==> src/rtl/memcopy.sv <==
`default_nettype none
// ============================================================================
// Module   : memcopy
// Brief    : Word-copy engine mastering one synchronous-read block-RAM port.
// Revision : 1.0 - initial release
// ============================================================================
module memcopy #(
    parameter int PBITS = 32,
    parameter int DBITS = 32,
    parameter int LBITS = 16
) (
    input  logic             clk,
    input  logic             reset,
    input  logic             start,
    input  logic [PBITS-1:0] src,
    input  logic [PBITS-1:0] dst,
    input  logic [LBITS-1:0] len,
    output logic             busy,
    output logic             done,
    output logic             mem_en,
    output logic             mem_we,
    output logic [PBITS-1:0] mem_addr,
    output logic [DBITS-1:0] mem_dout,
    input  logic [DBITS-1:0] mem_din
);

    typedef enum logic [2:0] {
        S_IDLE   = 3'd0,
        S_READ   = 3'd1,
        S_WAIT   = 3'd2,
        S_WRITE  = 3'd3,
        S_FINISH = 3'd4
    } state_t;

    localparam logic [LBITS-1:0] c_idx_one = LBITS'(1);

    state_t           r_state;
    state_t           w_next;
    logic [PBITS-1:0] r_src;
    logic [PBITS-1:0] r_dst;
    logic [LBITS-1:0] r_len;
    logic [LBITS-1:0] r_idx;
    logic [DBITS-1:0] r_buf;
    logic [LBITS-1:0] w_idx_inc;
    logic [PBITS-1:0] w_offset;

    assign w_idx_inc = r_idx + c_idx_one;
    assign w_offset  = PBITS'(r_idx);

    always_ff @(posedge clk or posedge reset) begin
        if (reset) begin
            r_state <= S_IDLE;
        end else begin
            r_state <= w_next;
        end
    end

    // Operands are latched only on an accepted non-empty start, so later
    // changes on src/dst/len never disturb a copy in flight.
    always_ff @(posedge clk or posedge reset) begin
        if (reset) begin
            r_src <= '0;
            r_dst <= '0;
            r_len <= '0;
            r_idx <= '0;
            r_buf <= '0;
        end else begin
            case (r_state)
                S_IDLE: begin
                    if (start && (len != '0)) begin
                        r_src <= src;
                        r_dst <= dst;
                        r_len <= len;
                        r_idx <= '0;
                    end
                end
                S_WAIT:  r_buf <= mem_din;
                S_WRITE: r_idx <= w_idx_inc;
                default: ;
            endcase
        end
    end

    // Outputs decode the registered state only; mem_din never reaches a port.
    always_comb begin
        w_next   = r_state;
        busy     = 1'b0;
        done     = 1'b0;
        mem_en   = 1'b0;
        mem_we   = 1'b0;
        mem_addr = '0;
        mem_dout = '0;
        case (r_state)
            S_IDLE: begin
                if (start) begin
                    w_next = (len != '0) ? S_READ : S_FINISH;
                end
            end
            S_READ: begin
                busy     = 1'b1;
                mem_en   = 1'b1;
                mem_addr = r_src + w_offset;
                w_next   = S_WAIT;
            end
            S_WAIT: begin
                busy   = 1'b1;
                w_next = S_WRITE;
            end
            S_WRITE: begin
                busy     = 1'b1;
                mem_en   = 1'b1;
                mem_we   = 1'b1;
                mem_addr = r_dst + w_offset;
                mem_dout = r_buf;
                w_next   = (w_idx_inc == r_len) ? S_FINISH : S_READ;
            end
            S_FINISH: begin
                done   = 1'b1;
                w_next = S_IDLE;
            end
            default: w_next = S_IDLE;
        endcase
    end

endmodule
`default_nettype wire

==> config.mk <==
export PLATFORM = asap7
export DESIGN_NAME = memcopy
export DESIGN_NICKNAME = d
export VERILOG_FILES = /design/src/rtl/memcopy.sv
export SDC_FILE = /design/constraint.sdc
export NUM_CORES = 1
export LEC_CHECK = 0
export BUFFER_PORTS_ARGS = -buffer_cell BUFx2_ASAP7_75t_R
export CORE_MARGIN = 2.5
export CORE_UTILIZATION = 58
export CORNER = TC
export DETAILED_ROUTE_END_ITERATION = 12
export GPL_ROUTABILITY_DRIVEN = 0
export PLACE_DENSITY_LB_ADDON = 0.08
export SLEW_MARGIN = 20
export SYNTH_ARGS = -nofsm -noshare
export SYNTH_HDL_FRONTEND = slang
export SYNTH_SLANG_ARGS = --single-unit
==> constraint.sdc <==
# times in ps, capacitances in fF
create_clock -name clk -period 875 [get_ports clk]
set_input_delay 218.75 -clock clk [delete_from_list [all_inputs] [get_ports clk]]
set_output_delay 218.75 -clock clk [all_outputs]
set_load 1 [all_outputs]
==> flow_metrics.tcl, run 1 <==
set metrics [dict create \
    ys_seq_area_frac 0.380 \
    required_ps 656 \
    fin_tns_setup_ps 0 \
    cts_tree "built" \
    worstSetupPathType "reg2out" \
    coreArea_um2 218 \
    num_rows 54 \
    p_leak_nw 114 \
    wl_m4_um 496 \
    synth-xor-area-share 0.0529 \
    hold_violations 0 \
    report.final.slew_viol_count 0 \
    clock-sinks 131 \
    instances_no_fill 1365 \
    start_kind "register" \
    htreeDepth 4 \
    dp.cells 1334 \
    status "completed" \
    nets 1361 \
    ys.warnings.count 1 \
    syn_inst 976 \
    fp.dieW_um 20.0 \
    root_buffer "BUFx4" \
    drc 0 \
    num_vias 9983 \
    maxCapViolCount 0 \
    grt_pass1_vias 9059 \
    setup.worst_path.end_class "primary output" \
    synth_area_um2 131 \
    clk_pin_slew_ps 19 \
    max_freq_mhz 1170 \
    place_hpwl_um 2420 \
    io_pins 183 \
    fin_util 0.705 \
    dr_wl_m3_um 1480 \
    die_h_um 20.0 \
    total_power_mw 1.35 \
    wire_per_inst_um 2.34 \
    m2_length_um 1070 \
    die_area_um2 401 \
    hold_slack_ps 71.5 \
    fillers 1196 \
    start_util 0.599 \
    ys.flop_type "DFFASRHQNx1" \
    clockBufferDepth 2 \
    numCtsBuffers 17 \
    critical_path.slowest_cell "DFFASRHQNx1" \
    path_cells "NOR2x2, NAND2x1, AO21x1, OR2x2, FAx1, INVx1, AOI211x1, OA31x2, AO221x1, AO211x2, AO21x1, XNOR2x2, AND2x2, BUFx2" \
    period_minus_slack_ps 852 \
    synth_area_per_cell_um2 0.134 \
    cts_setup_buffers 0 \
    slew_headroom 0.0860 \
    synthDistinctLibCells 39 \
    io_buffers 182 \
    yosysTopAreaCellShare 0.380 \
    synthMostInstantiatedCell "NAND2x1" \
    synth_compound_area_frac 0.222 \
    crit_top_cell "AO21x1" \
    routed_via_density 7.31 \
    post_synth_and_or_nand_nor_area_fraction 0.287 \
    crit_arrival_ps 633 \
    synth_top_area_cell "DFFASRHQNx1" \
    fin_skew_ps 6.89 \
    async_flop_share 1.00 \
    dr.pass1.iters 4 \
    clk_latency_ps 86 \
    grt_max_degree 108 \
    synthToLayoutAreaGrowth_pct 17.6 \
    power_density_nw_per_um2 8770 \
    holdBufCountCts 0 \
    tightestPinTransition_ps 292 \
    cp_top_family "compound AO/OA/AOI/OAI gates" \
    setup_viol 0 \
    rsz0062_at_grt "false" \
    ys_seq_elements 131 \
    synth_comb_area_leader "simple AND/OR/NAND/NOR gates" \
    grt_pass1_wl_um 4840 \
    dr.max_layer_used "M5" \
    layout-drive-gt1-share 0.399 \
    grt_usage 0.0927 \
    overflow 0 \
    synth_adder_area_share 0.00256 \
    slowest_delay_ps 91 \
    totalWireLength_um 3190 \
    critPathMaxFanout 15 \
    ant_nets 0 \
    ys_top_cells_by_count "NAND2x1, DFFASRHQNx1, OA21x2" \
    path_buf_inv 2 \
    n_antenna_cell 0 \
    hold_class "reg2reg" \
    synthTopCellsByArea "DFFASRHQNx1, OA21x2, NAND2x1" \
    vdd.ir_drop.worst_v 0.00370 \
    first_iter_violations 250 \
    post-route-period-util 0.974 \
]
## where the power goes
part	internal, mW	total (mW)	switching (mW)
Combinational	0.428	0.798	0.370
Sequential	0.288	0.372	0.0834
Clock	0.0904	0.178	0.0873
Total	0.807	1.35	0.541
## metal layers
metal,global-route usage,up-vias
M5,0.0293,0
M6,0,0
M7,0,-
M3,0.175,699
M4,0.0587,111
M1,-,3751
M2,0.193,5422
## cell type report
class | count | area, um2 | share of cell area
Clock inverter | 14 | 1.95 | 0.0127
Multi-Input combinational cell | 735 | 73.9 | 0.481
Clock buffer | 17 | 3.37 | 0.0219
Sequential cell | 131 | 49.7 | 0.323
Inverter | 37 | 1.66 | 0.0108
Timing Repair Buffer | 192 | 14.3 | 0.0928
Tie cell | 131 | 5.73 | 0.0373
Tap cell | 108 | 3.15 | 0.0205
## cell families after synthesis
family                     count (synthesis)
buffers and inverters                    109
xor gates and xnor gates                  43
DFF                                      131
adders and majority gates                  2
other                                      1
AOI/OAI and AO/OA                        277
and+or+nand+nor                          413
## through the flow
| step | setup WS, ps | cell area [um2] |
|---|---|---|
| after floorplan | 28.2 | 136 |
| after global placement | 110 | 148 |
| after detailed placement | 95.5 | 148 |
| after CTS | 5.25 | 154 |
| after global routing | 2.94 | 154 |
| final | 22.9 | 154 |
## worst register-to-register path, stage delays in order (launching register included)
cell and delay (ps):
DFFASRHQNx1 101, OR5x1 80, OR5x1 66, OR4x2 63, OR3x2 47, OR2x2 33, XNOR2x1 15, AND5x1 49
AO21x1 25, AND2x2 20
## cells in the final DEF (no fill, tap or decap), types with 18 or more instances in the layout
master,netlist,final
OA21x2,130,130
AO21x1,86,86
AND4x1,19,19
AOI21x1,18,18
OR4x1,31,31
TIEHIx1,1,131
DFFASRHQNx1,131,131
INVx1,37,36
XOR2x2,20,20
AND3x1,49,49
NOR2x1,45,44
XNOR2x2,22,22
OR2x2,37,37
OR3x1,21,21
NAND2x1,141,141
BUFx2,66,182
AND2x2,53,53
## flip-flops by register name, summed over array words and instances, names as in the netlist
register / flops
r_buf: 32
r_dst: 32
r_len: 16
r_state: 3
r_src: 32
r_idx: 16
## timing repair
| item | CTS | global route |
|---|---|---|
| setup endpoints to repair | 0 | 7 |
| resized for setup | 0 | 1 |
| hold endpoints to repair | 0 | 0 |
## final timing paths
kind	end	slack, ps	startpoint	cells after the start
min	r_src[2]$_DFFE_PP0P_	71	r_src[2]$_DFFE_PP0P_	2
max in group asynchronous	r_idx[12]$_DFFE_PP0P_	526	reset	3
min in group asynchronous	r_dst[25]$_DFFE_PP0P_	173	reset	2
max	mem_addr[16]	23	r_state[1]$_DFFE_PP0P_	14
max reg2reg	r_state[2]$_DFFE_PP0P_	361	r_idx[1]$_DFFE_PP0P_	9
min reg2reg	r_src[2]$_DFFE_PP0P_	71	r_src[2]$_DFFE_PP0P_	2
(Power assumes the default switching activity.)
==> run 2, diff against run 1 <==
==> constraint.sdc (replaced) <==
# times in ps, capacitances in fF
create_clock -name clk -period 875 [get_ports clk]
set_input_delay 175 -clock clk [delete_from_list [all_inputs] [get_ports clk]]
set_output_delay 175 -clock clk [all_outputs]
set_load 1 [all_outputs]
==> run 2 against run 1 <==
Largest power group unchanged. Count of clock-buffer cells in the layout is 2 higher. Routed wire length is 0.53% higher. Setup slack better by 16 ps.
==> flow_metrics.tcl, run 2 (synthesis results as in run 1) <==
set metrics [dict create \
    coreArea_um2 218 \
    fin_tns_setup_ps 0 \
    clk_pin_slew_ps 18 \
    drc 0 \
    hold_class "reg2reg" \
    place_hpwl_um 2410 \
    layout-drive-gt1-share 0.399 \
    dr.pass1.iters 4 \
    holdBufCountCts 0 \
    required_ps 700 \
    die_h_um 20.0 \
    fin_skew_ps 5.49 \
    setup_viol 0 \
    clockBufferDepth 2 \
    clk_latency_ps 85 \
    nets 1362 \
    power_density_nw_per_um2 8760 \
    num_vias 10032 \
    ant_nets 0 \
    grt_pass1_wl_um 4850 \
    start_kind "register" \
    critPathMaxFanout 49 \
    pwr-share-seq 0.274 \
    post-route-period-util 0.955 \
    power_switching_mw 0.539 \
    vdd.ir_drop.worst_v 0.00376 \
    max_freq_mhz 1200 \
    period_minus_slack_ps 836 \
    rsz0062_at_grt "false" \
    n_antenna_cell 0 \
    p_int_mw 0.813 \
    top_regs "r_buf x32, r_dst x32, r_src x32" \
    slowest_delay_ps 84 \
    cts_resized 0 \
    first_iter_violations 287 \
    io_buffers 182 \
    clock-sinks 131 \
    worstSetupPathType "reg2out" \
    final_cell_mix "BUFx2, NAND2x1, DFFASRHQNx1, TIEHIx1, OA21x2" \
    grt_pass1_vias 8972 \
    report.final.slew_viol_count 0 \
    cts_setup_buffers 0 \
    grt_max_degree 154 \
    setup.worst_path.end_class "primary output" \
    instances_no_fill 1367 \
    p_comb_frac 0.591 \
    numCtsBuffers 17 \
    grt_usage 0.0933 \
    hold_violations 0 \
    maxCapViolCount 0 \
    fp.dieW_um 20.0 \
    htreeDepth 4 \
    start_util 0.599 \
    hold_slack_ps 70.5 \
    slew_headroom 0.334 \
    switching_share 0.399 \
    cts_tree "built" \
    synthToLayoutAreaGrowth_pct 18.2 \
    crit_arrival_ps 661 \
    root_buffer "BUFx4" \
    wire_per_inst_um 2.35 \
    num_rows 54 \
    p_clk_frac 0.135 \
    totalWireLength_um 3210 \
    path_cells "NOR2x1, BUFx3, AND3x1, AO21x1, OR2x2, FAx1, INVx1, AOI211x1, OA31x2, AO221x1, AO211x2, AO21x1, XNOR2x2, AND2x2, BUFx2" \
    die_area_um2 401 \
    p_leak_nw 115 \
    layout_commonest_cell "BUFx2" \
    fillers 1216 \
    critical_path.slowest_cell "DFFASRHQNx1" \
    status "completed" \
    crit_top_cell "AO21x1" \
    tightestPinTransition_ps 213 \
    dp.cells 1333 \
    routed_via_density 7.34 \
    overflow 0 \
    io_pins 183 \
]
## run 2: cell count changes in the layout (fill, tap and decap cells not counted), sizes merged
cell,delta
BUF,+3
INV,-3
CKINVDC,+2
## run 2: layout make-up
| class | count | area [um2] | share of cell area |
|---|---|---|---|
| multi-input combinational | 735 | 73.9 | 0.478 |
| clock buffer | 19 | 3.65 | 0.0236 |
| clock inverter | 13 | 2.26 | 0.0146 |
| tap | 108 | 3.15 | 0.0204 |
| timing repair buffer | 193 | 14.5 | 0.0940 |
| tie | 131 | 5.73 | 0.0371 |
| sequential | 131 | 49.7 | 0.321 |
| inverter | 37 | 1.66 | 0.0108 |
## run 2: power by group through the flow
stage / combinational (mW) / sequential [mW] / clock [mW]
after floorplan: 0.671 / 0.353 / 0
after global placement: 0.792 / 0.373 / 0
after detailed placement: 0.798 / 0.373 / 0
after CTS: 0.801 / 0.371 / 0.184
after global routing: 0.838 / 0.376 / 0.190
final: 0.799 / 0.371 / 0.183
## run 2: worst max-delay path: cells and delay by family (launching register included)
kind / cells / cell delay [ps]
AOI/OAI and AO/OA: 6 / 204
xor gates and xnor gates: 1 / 46
adders and majority gates: 1 / 36
buffers and inverters: 3 / 94
DFF: 1 / 84
and+or+nand+nor: 4 / 108
## run 2: path summary, 6_finish.rpt
path	to	slack [ps]	cells past startpoint	from
hold reg to reg	r_dst[20]$_DFFE_PP0P_	71	2	r_dst[20]$_DFFE_PP0P_
max in group asynchronous	r_state[2]$_DFFE_PP0P_	569	3	reset
setup / recovery	mem_addr[16]	39	15	r_state[1]$_DFFE_PP0P_
min in group asynchronous	r_dst[28]$_DFFE_PP0P_	123	2	reset
setup reg to reg	r_state[2]$_DFFE_PP0P_	361	9	r_idx[1]$_DFFE_PP0P_
hold / removal	r_dst[20]$_DFFE_PP0P_	71	2	r_dst[20]$_DFFE_PP0P_
## run 2: per-layer routing
layer | wire length (um) | part of all wire | vias up | global-route usage
M5 | 176 | 0.055 | 0 | 0.0356
M1 | - | - | 3754 | -
M4 | 489 | 0.15 | 126 | 0.0576
M2 | 1070 | 0.33 | 5484 | 0.192
M6 | 0 | 0 | 0 | 0
M7 | 0 | 0 | - | 0
M3 | 1470 | 0.46 | 668 | 0.175
## run 2: metrics by stage
| step | cell area, um2 | setup slack [ps] | total power [mW] | util |
|---|---|---|---|---|
| CTS | 154 | 32.8 | 1.36 | 0.707 |
| global placement | 148 | 135 | 1.17 | 0.680 |
| global route | 155 | 4.60 | 1.40 | 0.708 |
| floorplan | 136 | 72.0 | 1.02 | - |
| detailed placement | 148 | 125 | 1.17 | 0.680 |
| finish | 155 | 39.0 | 1.35 | 0.708 |
==> run 3, diff against run 2 <==
- CELL_PAD_IN_SITES_DETAIL_PLACEMENT: unset -> 1
- CELL_PAD_IN_SITES_GLOBAL_PLACEMENT: unset -> 2
- CORE_MARGIN: 2.5 -> unset
- CORE_UTILIZATION: 58 -> 37
==> run 3 against run 2 <==
Non-clock buffer count rose by 2. Sequential power barely moved. Critical endpoint unchanged. Count of clock-buffer cells in the layout rose by 3. Highest routed layer unchanged. Clock power rose by 6%. Combinational power barely moved. Clock skew rose by 0.71 ps. Largest cell class unchanged. First-iteration DRC count fell by 27%. Die area rose by 8.0%. Routed wire length rose by 3.9%. Sequential share of layout area fell by 0.15 points. Power rose by 0.81%.
==> flow_metrics.tcl, run 3 (synthesis results as in run 1) <==
set metrics [dict create \
    status "completed" \
    clockBufferDepth 2 \
    use_m4 0.0354 \
    p_int_mw 0.827 \
    start_kind "register" \
    min_delay_path_depth 2 \
    p_leak_nw 115 \
    grt_pass1_wl_um 5130 \
    dp.cells 1367 \
    num_rows 69 \
    crit_top_cell "AO21x1" \
    die_area_um2 433 \
    hold_slack_ps 69.8 \
    totalWireLength_um 3330 \
    layout_commonest_cell "BUFx2" \
    first_iter_violations 209 \
    slowest_delay_ps 87 \
    fillers 2363 \
    grt_usage 0.0945 \
    coreArea_um2 349 \
    power_switching_mw 0.536 \
    fin_util 0.445 \
    r2r_start "r_idx[1]$_DFFE_PP0P_" \
    cp_top_family "compound AO/OA/AOI/OAI gates" \
    overflow 0 \
    hold_path_end "r_dst[15]$_DFFE_PP0P_" \
    dr.pass1.iters 4 \
    ff2ff_setup_slack_ps 360 \
    holdBufCountCts 0 \
    max_freq_mhz 1190 \
    vdd.ir_drop.worst_v 0.00249 \
    tightestPinTransition_ps 230 \
    period_minus_slack_ps 837 \
    rsz0062_at_grt "false" \
    drc 0 \
    routed_via_density 7.07 \
    hold_path.startpoint "r_dst[15]$_DFFE_PP0P_" \
    numCtsBuffers 17 \
    setup.worst_path.end_class "primary output" \
    r2r_cells 9 \
    switching_share 0.393 \
    grt_max_degree 79 \
    hold_violations 0 \
    cts_setup_buffers 0 \
    io_pins 183 \
    dr_wl_m3_um 1520 \
    nets 1364 \
    fin_tns_setup_ps 0 \
    hold_class "reg2reg" \
    cts_tree "built" \
    critical_path.slowest_cell "DFFASRHQNx1" \
    final_area_um2 155 \
    worstSetupPathType "reg2out" \
    required_ps 700 \
    clk_latency_ps 88 \
    synthToLayoutAreaGrowth_pct 18.7 \
    htreeDepth 4 \
    num_vias 9896 \
    critPathMaxFanout 14 \
    clock-sinks 131 \
    m3_usage 0.175 \
    wl_m4_um 250 \
    place_area_um2 149 \
    top_regs "r_buf x32, r_dst x32, r_src x32" \
    final_cell_mix "BUFx2, NAND2x1, DFFASRHQNx1, TIEHIx1, OA21x2" \
    n_antenna_cell 0 \
    wire_per_inst_um 2.38 \
    use_m2 0.223 \
    path_cells "NOR2x1, NAND2x1, AO21x1, OR2x2, FAx1, INVx1, AOI211x1, OA31x2, AO221x1, AO211x2, AO21x1, XNOR2x2, AND2x2, BUFx2" \
    report.final.slew_viol_count 0 \
    r2r_end "r_state[2]$_DFFE_PP0P_" \
    crit_arrival_ps 662 \
    instances_no_fill 1399 \
    maxCapViolCount 0 \
    p_comb_frac 0.586 \
    power_density_nw_per_um2 8780 \
    ant_nets 0 \
    grt_pass1_vias 9479 \
    top_usage_layer "M2" \
    setup_viol 0 \
    post-route-period-util 0.957 \
    io_buffers 182 \
    layout-drive-gt1-share 0.400 \
    die_h_um 20.8 \
    start_util 0.375 \
    pwr-share-seq 0.272 \
    setup_slack_ps 37.5 \
    dp_slack_ps 126 \
    clk_pin_slew_ps 16 \
    root_buffer "BUFx4" \
    p_clk_frac 0.142 \
    fp.dieW_um 20.8 \
    total_power_mw 1.36 \
    startpoint "r_state[1]$_DFFE_PP0P_" \
    slew_headroom 0.281 \
    path_buf_inv 2 \
    m2_length_um 1430 \
    fin_skew_ps 6.20 \
    place_hpwl_um 2510 \
]
-- run 3: metal layers --
metal,vias to the layer above,part of all wire
M1,3759,-
M2,5599,0.43
M3,411,0.46
M4,127,0.075
M5,0,0.041
M6,0,0
M7,-,0
-- run 3: worst max-delay path by stage --
stage	cells past startpoint	end
floorplan	18	mem_addr[16]
global placement	12	mem_addr[25]
detailed placement	12	mem_addr[25]
CTS	12	mem_addr[25]
global route	14	mem_addr[16]
finish	14	mem_addr[16]
-- run 3: tightest hold or removal path, cell delays in order (launching register included) --
cell	delay, ps
DFFASRHQNx1	58
NAND2x1	11
OA21x2	16
-- run 3: layout make-up --
type | count | area, um2 | share of cell area
multi-input cells | 735 | 73.9 | 0.476
flip-flops and latches | 131 | 49.7 | 0.320
repair buffers | 195 | 14.5 | 0.0933
tie cells | 131 | 5.73 | 0.0369
clock buffers | 22 | 4.39 | 0.0283
well taps | 138 | 4.02 | 0.0259
inverters | 37 | 1.66 | 0.0107
clock inverters | 10 | 1.43 | 0.00920
-- run 3: repair_timing --
action	in CTS	in global routing
endpoints found under the setup margin	0	1
resized for setup	0	1
hold endpoints to repair	0	0
-- run 3: power by group through the flow --
stage               logic [mW]  clock network, mW  registers, mW
detailed placement       0.804                  0          0.375
CTS                      0.807              0.196          0.372
global placement         0.802                  0          0.375
floorplan                0.671                  0          0.353
finish                   0.799              0.194          0.371
global route             0.844              0.202          0.377
